===== config.mk =====
export PLATFORM = ihp-sg13g2
export DESIGN_NAME = qpd_capture_window
export DESIGN_NICKNAME = d
export VERILOG_FILES = /design/src/rtl/qpd_capture_window.sv
export SDC_FILE = /design/constraint.sdc
export NUM_CORES = 1
export LEC_CHECK = 0
export BUFFER_PORTS_ARGS = -buffer_cell sg13g2_buf_2
export CAP_MARGIN = 15
export CORE_MARGIN = 24
export CORE_UTILIZATION = 50
export DETAILED_ROUTE_END_ITERATION = 10
export GPL_ROUTABILITY_DRIVEN = 1
export GPL_TIMING_DRIVEN = 0
export PLACE_DENSITY = 0.73
export REMOVE_ABC_BUFFERS = 1
export SLEW_MARGIN = 20
export SYNTH_ARGS = -nofsm -noshare
export SYNTH_HDL_FRONTEND = slang
export SYNTH_SLANG_ARGS = --single-unit

===== constraint.sdc =====
create_clock -name sclock -period 1.4 [get_ports sclock]
set_clock_uncertainty 0.05 [all_clocks]
set_input_delay 0 -clock sclock [delete_from_list [all_inputs] [get_ports sclock]]
set_output_delay 0 -clock sclock [all_outputs]
set_load 0.01 [all_outputs]

===== src/rtl/qpd_capture_window.sv =====
// Capture window behind the quarter-period-delay trigger: buffers capture_len ADC samples per
// trigger in a FIFO and streams them out on valid/ready, tagging the final sample of each window.
module qpd_capture_window #(
   parameter int unsigned DATA_WIDTH = 16,
   parameter int unsigned DEPTH      = 64
) (
   input  logic                  sclock,
   input  logic                  rst,
   input  logic                  trigger,
   input  logic [7:0]            capture_len,
   input  logic                  sample_valid,
   input  logic [DATA_WIDTH-1:0] sample_data,
   output logic                  out_valid,
   input  logic                  out_ready,
   output logic [DATA_WIDTH-1:0] out_data,
   output logic                  out_last,
   output logic                  busy,
   output logic                  overflow,
   output logic [7:0]            missed_triggers
);

   localparam int unsigned AW = $clog2(DEPTH);
   localparam logic [AW:0] PtrOne = {{AW{1'b0}}, 1'b1};

   typedef enum logic [1:0] {StIdle, StCapture, StFlush} state_e;

   state_e            state_q, state_d;
   logic [8:0]        remaining_q, remaining_d;
   logic              overflow_q, overflow_d;
   logic [7:0]        missed_q, missed_d;
   logic [AW:0]       wr_ptr_q, rd_ptr_q;
   logic [DATA_WIDTH:0] mem_q [DEPTH];

   logic empty, full, wr_en, rd_en;
   logic [DATA_WIDTH:0] head;

   assign empty = (wr_ptr_q == rd_ptr_q);
   assign full  = (wr_ptr_q[AW] != rd_ptr_q[AW]) && (wr_ptr_q[AW-1:0] == rd_ptr_q[AW-1:0]);
   assign wr_en = (state_q == StCapture) && sample_valid && !full;
   assign rd_en = out_valid && out_ready;

   always_comb begin
      state_d     = state_q;
      remaining_d = remaining_q;
      overflow_d  = overflow_q;
      missed_d    = missed_q;
      unique case (state_q)
         StIdle: begin
            if (trigger) begin
               state_d     = StCapture;
               remaining_d = (capture_len == 8'd0) ? 9'd256 : {1'b0, capture_len};
               overflow_d  = 1'b0;
            end
         end
         StCapture: begin
            // Dropped samples still consume window length so the window closes on time.
            if (sample_valid) begin
               remaining_d = remaining_q - 9'd1;
               if (full) overflow_d = 1'b1;
               if (remaining_q == 9'd1) state_d = StFlush;
            end
         end
         StFlush: begin
            if (empty) state_d = StIdle;
         end
         default: state_d = StIdle;
      endcase
      if (trigger && (state_q != StIdle) && (missed_q != 8'hFF)) missed_d = missed_q + 8'd1;
   end

   always_ff @(posedge sclock or posedge rst) begin
      if (rst) begin
         state_q     <= StIdle;
         remaining_q <= 9'd0;
         overflow_q  <= 1'b0;
         missed_q    <= 8'd0;
         wr_ptr_q    <= '0;
         rd_ptr_q    <= '0;
      end else begin
         state_q     <= state_d;
         remaining_q <= remaining_d;
         overflow_q  <= overflow_d;
         missed_q    <= missed_d;
         if (wr_en) wr_ptr_q <= wr_ptr_q + PtrOne;
         if (rd_en) rd_ptr_q <= rd_ptr_q + PtrOne;
      end
   end

   // Storage needs no reset; outputs are gated by the pointer-derived valid.
   always_ff @(posedge sclock) begin
      if (wr_en) mem_q[wr_ptr_q[AW-1:0]] <= {remaining_q == 9'd1, sample_data};
   end

   assign head            = mem_q[rd_ptr_q[AW-1:0]];
   assign out_valid       = !empty;
   assign out_data        = out_valid ? head[DATA_WIDTH-1:0] : '0;
   assign out_last        = out_valid & head[DATA_WIDTH];
   assign busy            = (state_q != StIdle);
   assign overflow        = overflow_q;
   assign missed_triggers = missed_q;

endmodule

==> results of run 1 <==
-- area by class of cell --
type / instances / area [um^2]
clock buffer: 204 / 9250
fill: 8404 / 74500
inverter: 29 / 161
multi-input combinational: 1894 / 35600
sequential: 1122 / 55000
tie: 1088 / 7900
timing repair buffer: 747 / 11400
-- cell usage in the layout (no fill, tap or decap), types with 11 or more instances in the layout --
cell,n
a21oi_1,33
a21oi_2,18
a22oi_1,115
and2_1,11
buf_1,343
buf_16,276
buf_2,109
buf_4,47
buf_8,157
dfrbpq_1,1117
dlygate4sd3_1,19
inv_1,27
mux2_1,1123
mux4_1,260
nand2_1,31
nand2b_1,14
nand3_1,91
nand4_1,12
nor2b_1,12
o21ai_1,68
tiehi,1088
xnor2_1,15
xor2_1,13
-- final timing paths --
path | startpoint | to | slack (ns) | cells past startpoint
setup / recovery | rd_ptr_q[2]$_DFFE_PP0P_ | out_data[2] | -1.01 | 10
max in group asynchronous | rst | missed_triggers[3]$_DFFE_PP0P_ | 0.43 | 6
min in group asynchronous | rst | remaining_q[6]$_DFFE_PP0P_ | 0.42 | 4
hold reg to reg | missed_triggers[4]$_DFFE_PP0P_ | missed_triggers[4]$_DFFE_PP0P_ | 0.24 | 1
setup reg to reg | rd_ptr_q[1]$_DFFE_PP0P_ | mem_q[23][3]$_DFFE_PP_ | -0.96 | 14
hold / removal | sample_data[6] | mem_q[40][6]$_DFFE_PP_ | 0.05 | 3
-- logic make-up after synthesis --
kind of cell | synth area share (%)
mux | 31.0
flops | 56.2
buf+inv | 7.56
simple gates | 2.37
compound gates | 2.48
xor+xnor | 0.416
other cells | 0.00742
-- metal layers --
layer | vias up | track usage, %
Metal5 | - | 0
Metal2 | 16058 | 25.7
Metal4 | 56 | 0.765
Metal1 | 16119 | -
Metal3 | 1013 | 18.7
-- registers in the layout, summed over array words and instances, names as in the netlist --
name / cells
mem_q: 1088
missed_triggers: 8
overflow: 1
rd_ptr_q: 7
remaining_q: 9
state_q: 2
wr_ptr_q: 7
-- critical path: cells and delay by family, from the launching register on --
kind,cells,cell delay [ns]
compound gates,4,0.77
buf+inv,5,0.68
flops,1,0.29
simple gates,1,0.19
-- power breakdown --
group	total, uW	switching (uW)	internal (uW)
Sequential	58900	3310	55600
Clock	31500	10300	21200
Combinational	31700	12700	19000
-- metrics by stage --
| step | instance area, um^2 | setup slack, ns | hold WS (ns) |
|---|---|---|---|
| 2_1_floorplan | 98500 | -8.46 | 0.0288 |
| 3_3_place_gp | 99000 | -13.50 | 0.125 |
| 3_5_place_dp | 103000 | -2.24 | 0.137 |
| 4_1_cts | 118000 | -1.05 | 0.000710 |
| 5_1_grt | 119000 | -1.16 | 0.00793 |
| 6_report | 119000 | -1.01 | 0.0501 |
-- timing repair --
action,CTS,global route
endpoints found under the hold margin,62,0
endpoints found under the setup margin,1132,1132
pin swaps,71,36
setup buffers,121,46
resized for setup,657,182
hold buffers,19,0
==> impl_metrics.py, run 1 <==
metrics = {
    "yosys": {
        "avgSynthCellArea_um2": 28.3,
        "synth_area_leaders": "dfrbpq_1 56%, mux2_1 21%, mux4_1 10%, buf_16 3.2%, buf_8 1.8%",
        "synth_seq_cells": 1122,
        "yosysTopAreaCell": "dfrbpq_1",
        "synthFlopType": "dfrbpq_1",
        "synthCells": 3459,
        "synth_cell_types": 38,
        "synth_most_common_cell": "mux2_1",
        "synthTopCellsByCount": "1,123 x mux2_1, 1,122 x dfrbpq_1, 260 x mux4_1",
        "syn_area_um2": 97800,
        "ys_warn_count": 1,
        "ys_seq_area_share_pct": 56.2,
        "yosysTopAreaCellShare_pct": 56.2,
    },
    "floorplan": {
        "coreArea_um2": 194000,
        "die_x_um": 490,
        "boundaryPins": 57,
        "die_area_um2": 240000,
        "taps": 0,
        "initial_core_util_pct": 50.5,
        "rows": 116,
        "die_y_um": 490,
    },
    "layout": {
        "fin_util_pct": 61.6,
        "nets": 5101,
        "syn_to_final_growth_pct": 22.0,
        "stdcell_count": 5084,
        "diodes": 0,
        "drive_gt1_share_pct": 12.8,
    },
    "clock_network": {
        "htreeDepth": 5,
        "cts_tree": "built",
        "cts_buffer_depth": 4,
        "cts.sink_count": 1122,
        "clk_latency_ns": 0.42,
        "numCtsBuffers": 190,
        "clkTransAtPathRegs_ns": 0.02,
        "clockRootBuffer": "buf_16",
    },
    "placement": {
        "hpwlAfterDp_um": 151000,
        "dp_cells": 4717,
        "port_buffers": 56,
        "gp_congestion": 0.499,
    },
    "detailed_routing": {
        "route.metal4.wl_um": 9400,
        "drc": 0,
        "num_vias": 33246,
        "dr_wl_metal3_um": 97900,
        "highest_layer": "Metal5",
        "first_pass_iters": 5,
        "via_per_inst": 6.54,
        "drtIter0Drc": 2161,
        "drt-metal2-wl_um": 106000,
        "wl_um": 214000,
        "ant_nets": 0,
        "wl_per_cell_um": 42.2,
    },
    "sta": {
        "drv_fanout": 1,
        "slew_violations": 0,
        "setup_tns_ns": -791.82,
        "fin_ws_ns": -1.01,
        "period_share_pct": 172,
        "worst_pin_slew_ns": 0.707,
        "rsz0062_at_grt": "yes",
        "finalHoldViolations": 0,
        "slew_headroom_pct": 71.8,
        "fmax_mhz": 415,
        "setup_violations": 1132,
        "fin_crit_ns": 2.41,
    },
    "pwr": {
        "p_leak_uw": 5.74,
        "powerDensity_nw_per_um2": 1020,
        "peakVddDrop_v": 0.0179,
        "design_power_total_uw": 122000,
    },
    "global_routing": {
        "grt_pass1_vias": 34860,
        "grt_pass1_wl_um": 303000,
        "antenna_found_initial": 5,
        "grt.total_usage_pct": 11.1,
        "grt_max_degree": 17,
        "overflow": 0,
    },
    "worst_setup_path": {
        "cp.required_ns": 1.35,
        "crit_type": "reg -> out",
        "critical-path-max-stage-delay_ns": 0.30,
        "cp_data_arrival_time_ns": 2.36,
        "path_cells": "buf_8 > buf_16 > buf_16 > and2_2 > buf_1 > a22oi_1 > a21oi_1 > o21ai_1 > o21ai_1 > buf_2",
        "cp-start-kind": "flop",
        "cp_slowest_cell": "a21oi_1",
        "crit_path_end_kind": "primary output",
        "cp_max_fo": 5,
    },
    "status": {
        "violations": "max-fanout violations, negative setup slack",
        "status": "finished with violations",
    },
    "flow_run": {
        "maxCapViolations": 0,
    },
    "worst_hold_path": {
        "hold_path.class": "in -> reg",
    },
}
Power figures use the tool's default switching activity.
==> run 2: changes to the inputs <==
Settings changed: CORE_MARGIN 24 to 25, GPL_TIMING_DRIVEN 0 to unset, REMOVE_ABC_BUFFERS 1 to unset.
==> run 2 against run 1 <==
The flow still finishes with violations (max-fanout violations, negative setup slack). Hold slack improved by 0.082 ns. Worst setup slack improved by 0.19 ns. Sequential cell count unchanged. Final cell count increased by 6.0%. First-iteration DRC count decreased by 22%. Critical endpoint is now out_data[7]. Via count decreased by 0.93%. Fmax increased by 8.3%. Non-clock buffer count increased by 306. Total power increased by 1.8%. Clock-buffer cell count unchanged. Sequential share of layout area decreased by 3.0 points.
==> impl_metrics.py, run 2 (same netlist as run 1, synthesis figures left out) <==
metrics = {
    "status": {
        "status": "finished with violations",
        "violations": "max-fanout violations, negative setup slack",
    },
    "placement": {
        "hpwlAfterDp_um": 147000,
        "gp_congestion": 0.483,
        "port_buffers": 56,
    },
    "global_routing": {
        "grt_pass1_vias": 35187,
        "grt_pass1_wl_um": 285000,
        "grt.total_usage_pct": 10.2,
        "overflow": 0,
        "antenna_found_initial": 2,
        "grt_max_degree": 17,
    },
    "sta": {
        "fmax_mhz": 449,
        "slew_violations": 0,
        "worst_pin_slew_ns": 0.347,
        "holdWs_ns": 0.132,
        "setup_violations": 1119,
        "fin_crit_ns": 2.23,
        "rsz0062_at_grt": "yes",
        "finalHoldViolations": 0,
        "drv_fanout": 1,
        "slew_headroom_pct": 86.2,
        "fin_ws_ns": -0.827,
        "period_share_pct": 159,
    },
    "detailed_routing": {
        "wl_um": 203000,
        "ant_nets": 0,
        "num_vias": 32938,
        "drtIter0Drc": 1689,
        "wl_per_cell_um": 37.7,
        "drc": 0,
        "first_pass_iters": 4,
        "via_per_inst": 6.11,
    },
    "layout": {
        "final-seq-area_um2": 55000,
        "syn_to_final_growth_pct": 30.4,
        "n_fill_cell": 7842,
        "diodes": 0,
        "largest_reg_flops": 1088,
        "multiInputGateArea_um2": 35600,
        "nets": 5407,
        "final_cell_mix": "1,122 x mux2_1, 1,118 x dfrbpq_1, 1,088 x tiehi, 392 x buf_16, 360 x buf_1",
        "fin_util_pct": 65.8,
        "drive_gt1_share_pct": 17.2,
        "final_common_cell": "mux2_1",
    },
    "clock_network": {
        "clkTransAtPathRegs_ns": 0.02,
        "numCtsBuffers": 190,
        "cts.sink_count": 1122,
        "cts_buffer_depth": 4,
        "cts_tree": "built",
        "clockRootBuffer": "buf_16",
        "htreeDepth": 5,
        "clk_latency_ns": 0.42,
    },
    "pwr": {
        "design_power_total_uw": 124000,
        "p_leak_uw": 5.44,
        "powerDensity_nw_per_um2": 975,
        "peakVddDrop_v": 0.0175,
    },
    "worst_setup_path": {
        "cp_data_arrival_time_ns": 2.18,
        "reg2reg_slack_ns": -0.45,
        "worst-path-buf-inv": 6,
        "reg2reg_to": "mem_q[16][9]$_DFFE_PP_",
        "timing.rr.start": "rd_ptr_q[0]$_DFFE_PP0P_",
        "cp-start-kind": "flop",
        "cp_slowest_cell": "dfrbpq_2",
        "reg2reg_depth": 13,
        "crit_type": "reg -> out",
        "crit_path_end_kind": "primary output",
        "crit_path_frequent_cell": "buf_2",
        "cp_max_fo": 8,
        "path_cells": "buf_16 > buf_16 > buf_8 > mux4_1 > a22oi_1 > buf_2 > nand3_1 > o21ai_1 > buf_2 > o21ai_1 > buf_2",
        "critical-path-max-stage-delay_ns": 0.22,
        "cp.required_ns": 1.35,
        "cp_top_family": "buffers and inverters",
    },
    "floorplan": {
        "coreArea_um2": 194000,
        "die_y_um": 492,
        "die_x_um": 492,
        "die_area_um2": 242000,
        "boundaryPins": 57,
        "rows": 116,
        "taps": 0,
        "initial_core_util_pct": 50.5,
    },
    "worst_hold_path": {
        "min_to": "remaining_q[6]$_DFFE_PP0P_",
        "hold_start": "capture_len[6]",
        "hold_path.class": "in -> reg",
        "hold_depth": 4,
    },
    "flow_run": {
        "maxCapViolations": 0,
    },
}
## run 2: changes by cell type in the layout (fill, tap and decap cells not counted), moves of 8 or more
cell	delta
buf_1	+17
buf_16	+116
buf_2	+79
buf_4	+8
buf_8	+76
dlygate4sd3_1	+10
## run 2: where the power goes
| group | switching [uW] | internal, uW |
|---|---|---|
| logic | 12800 | 21200 |
| clock network | 10200 | 21200 |
| registers | 3240 | 55600 |
| total | 26300 | 98000 |
## run 2: stage by stage
stage	cell area, um^2	worst slack, ns	setup TNS (ns)	cells
floorplan	106000	-0.0572	-2.90	4546
finish	128000	-0.827	-375.38	5390
global placement	111000	-0.536	-179.22	5069
global route	128000	-1.03	-460.37	5390
detailed placement	111000	-0.547	-199.94	5070
CTS	122000	-0.926	-227.36	5320
## run 2: area by class of cell
cell class,instances,share of cell area [%]
clock buffers,204,7.26
tie cells,1088,6.19
inverters,29,0.128
multi-input cells,1894,27.9
repair buffers,1053,15.4
flip-flops and latches,1122,43.1
## run 2: how the worst max path moves through the flow
stage | from | end | cells after the start
finish | rd_ptr_q[0]$_DFFE_PP0P_ | out_data[7] | 11
global route | rd_ptr_q[0]$_DFFE_PP0P_ | out_data[4] | 13
CTS | rd_ptr_q[0]$_DFFE_PP0P_ | out_data[13] | 10
detailed placement | rd_ptr_q[0]$_DFFE_PP0P_ | out_data[7] | 11
global placement | rd_ptr_q[0]$_DFFE_PP0P_ | out_data[7] | 11
floorplan | state_q[0]$_DFFE_PP0P_ | mem_q[15][10]$_DFFE_PP_ | 11
## run 2: per-layer routing
metal / track usage [%] / wire length [um]
Metal5: 0 / 12
Metal4: 0.0460 / 4530
Metal3: 17.3 / 91100
Metal2: 24.2 / 108000
## run 2: tightest hold or removal path: cells and delay by family
family,cells,cell delay [ns]
buffers and inverters,2,0.43
AND/OR/NAND/NOR,1,0.04
AO/OA/AOI/OAI,1,0.06
## run 2: timing repair
item / in CTS / in global routing
setup endpoints to repair: 1108 / 1117
gates resized for setup: 130 / 339
pin swaps: 66 / 58
gates cloned: 0 / 0
hold buffers: 29 / 0
setup buffers: 24 / 80
hold endpoints to repair: 313 / 0
==> run 3: changes to the inputs <==
Settings changed: PLACE_DENSITY 0.73 to 0.7.
Clock period 1.4 ns to 2.5 ns, I/O delays scaled along.
==> run 3 against run 2 <==
The run ends with max-fanout violations unresolved. Clock-buffer cell count did not move. Routed wire length decreased by 7.8%. Non-clock buffer count shrank 419. Combinational power is 56% lower.
==> impl_metrics.py, run 3 (same netlist as run 1, synthesis figures left out) <==
metrics = {
    "worst_hold_path": {
        "hold_path.class": "in -> reg",
    },
    "clock_network": {
        "cts_tree": "built",
        "clockRootBuffer": "buf_16",
        "cts.sink_count": 1122,
        "htreeDepth": 5,
        "numCtsBuffers": 190,
        "cts_buffer_depth": 4,
        "clkTransAtPathRegs_ns": 0.02,
        "clk_latency_ns": 0.42,
    },
    "placement": {
        "pre_cts_slack_ns": -0.0164,
        "gp_congestion": 0.487,
        "port_buffers": 56,
        "hpwlAfterDp_um": 140000,
        "placed_area_um2": 103000,
    },
    "worst_setup_path": {
        "cp_max_fo": 8,
        "crit_path_end_kind": "flop",
        "crit_type": "reg -> reg",
        "cp-start-kind": "flop",
        "cp_data_arrival_time_ns": 2.65,
        "cp.required_ns": 2.74,
    },
    "global_routing": {
        "grt.total_usage_pct": 9.81,
        "overflow": 0,
        "antenna_found_initial": 0,
        "grt_max_degree": 17,
        "grt_pass1_vias": 33544,
        "grt_pass1_wl_um": 273000,
    },
    "floorplan": {
        "die_area_um2": 242000,
        "taps": 0,
        "die_x_um": 492,
        "boundaryPins": 57,
        "die_y_um": 492,
        "initial_core_util_pct": 50.5,
        "rows": 116,
        "coreArea_um2": 194000,
    },
    "detailed_routing": {
        "num_vias": 30712,
        "first_pass_iters": 5,
        "dr_wl_metal3_um": 89500,
        "wl_um": 187000,
        "drt-metal2-wl_um": 94100,
        "wl_per_cell_um": 37.7,
        "ant_nets": 0,
        "drc": 0,
        "drtIter0Drc": 1499,
        "via_per_inst": 6.18,
        "route.metal4.wl_um": 3740,
    },
    "layout": {
        "final_common_cell": "mux2_1",
        "drive_gt1_share_pct": 9.33,
        "final_cell_mix": "1,123 x mux2_1, 1,118 x dfrbpq_1, 1,088 x tiehi, 383 x buf_1, 260 x mux4_1",
        "fin_util_pct": 58.7,
        "n_fill_cell": 9071,
        "design_area_um2": 114000,
        "nets": 4988,
        "syn_to_final_growth_pct": 16.2,
        "largest_reg_flops": 1088,
        "diodes": 0,
    },
    "pwr": {
        "powerDensity_nw_per_um2": 578,
        "combPwrFrac_pct": 23.0,
        "peakVddDrop_v": 0.0231,
        "netSwitchingFraction_pct": 20.8,
        "internal-power_uw": 52000,
        "p_switching_uw": 13700,
        "power_frac_seq_pct": 50.2,
        "p_leak_uw": 5.86,
        "clock_power_share_pct": 26.8,
    },
    "sta": {
        "fmax_mhz": 416,
        "rsz0062_at_grt": "yes",
        "fin_ws_ns": 0.0946,
        "period_share_pct": 96.2,
        "slew_headroom_pct": 70.6,
        "finalHoldViolations": 0,
        "fin_crit_ns": 2.41,
        "slew_violations": 0,
        "worst_pin_slew_ns": 0.736,
        "setup_violations": 0,
        "drv_fanout": 1,
        "setup_tns_ns": 0,
    },
    "status": {
        "status": "finished with violations",
        "violations": "max-fanout violations",
    },
    "flow_run": {
        "maxCapViolations": 0,
    },
}
## run 3: changes by cell type in the layout (fill, tap and decap cells not counted), moves of 3 or more
cell,delta
buf_8,-215
buf_16,-185
buf_2,-27
buf_1,+23
buf_4,-18
a21oi_1,+4
a21oi_2,-4
nand2_1,+4
nand2_2,-4
dlygate4sd3_1,+3
inv_2,-3
## run 3: metrics by stage
step	total power, uW	hold WS, ns	instances
2_1_floorplan	44200	0.0647	4546
3_3_place_gp	47400	0.119	4717
3_5_place_dp	47600	0.126	4717
4_1_cts	65400	0.0431	4961
5_1_grt	67600	0.0591	4971
6_report	65700	0.118	4971
## run 3: final timing paths
kind / to / slack, ns / from / cells past startpoint
min reg2reg: missed_triggers[4]$_DFFE_PP0P_ / 0.24 / missed_triggers[4]$_DFFE_PP0P_ / 1
max reg2reg: mem_q[21][10]$_DFFE_PP_ / 0.09 / rd_ptr_q[1]$_DFFE_PP0P_ / 11
min in group asynchronous: missed_triggers[3]$_DFFE_PP0P_ / 0.29 / rst / 3
max: mem_q[21][10]$_DFFE_PP_ / 0.09 / rd_ptr_q[1]$_DFFE_PP0P_ / 11
min: mem_q[23][6]$_DFFE_PP_ / 0.12 / sample_data[6] / 3
max in group asynchronous: wr_ptr_q[3]$_DFFE_PP0P_ / 1.48 / rst / 5
## run 3: cell type report
type	count	area (um^2)	share of cell area [%]
Sequential cell	1122	55000	48.4
Multi-Input combinational cell	1894	35500	31.3
Clock buffer	204	9250	8.14
Tie cell	1088	7900	6.95
Timing Repair Buffer	634	5860	5.16
Inverter	29	163	0.144
## run 3: timing repair
action,CTS,global route
setup buffers,9,10
gates cloned,0,0
endpoints found under the setup margin,17,17
pin swaps,25,35
hold buffers,32,0
gates resized for setup,76,59
endpoints found under the hold margin,299,0
## run 3: worst max-delay path: stages (launching register included)
cell	delay [ns]
dfrbpq_2	0.25
buf_1	0.12
xor2_1	0.13
nor4_2	0.06
buf_2	0.11
buf_1	0.10
a21oi_2	0.17
buf_1	0.18
buf_1	0.18
nand3_1	0.48
buf_2	0.28
mux2_1	0.17
## run 3: per-layer routing
layer | GRT usage (%) | share of wire (%) | up-vias
Metal1 | - | - | 15840
Metal2 | 22.4 | 50 | 14452
Metal3 | 17.1 | 48 | 416
Metal4 | 0.201 | 2.0 | 4
Metal5 | 0 | 0.0096 | -
## run 3: power by group through the flow
stage / combinational, uW / clock, uW / sequential (uW)
after floorplan: 11900 / 0 / 32300
after global placement: 14400 / 0 / 33100
after detailed placement: 14400 / 0 / 33200
after CTS: 14900 / 17600 / 33000
after global routing: 16000 / 18300 / 33300
final: 15100 / 17600 / 33000
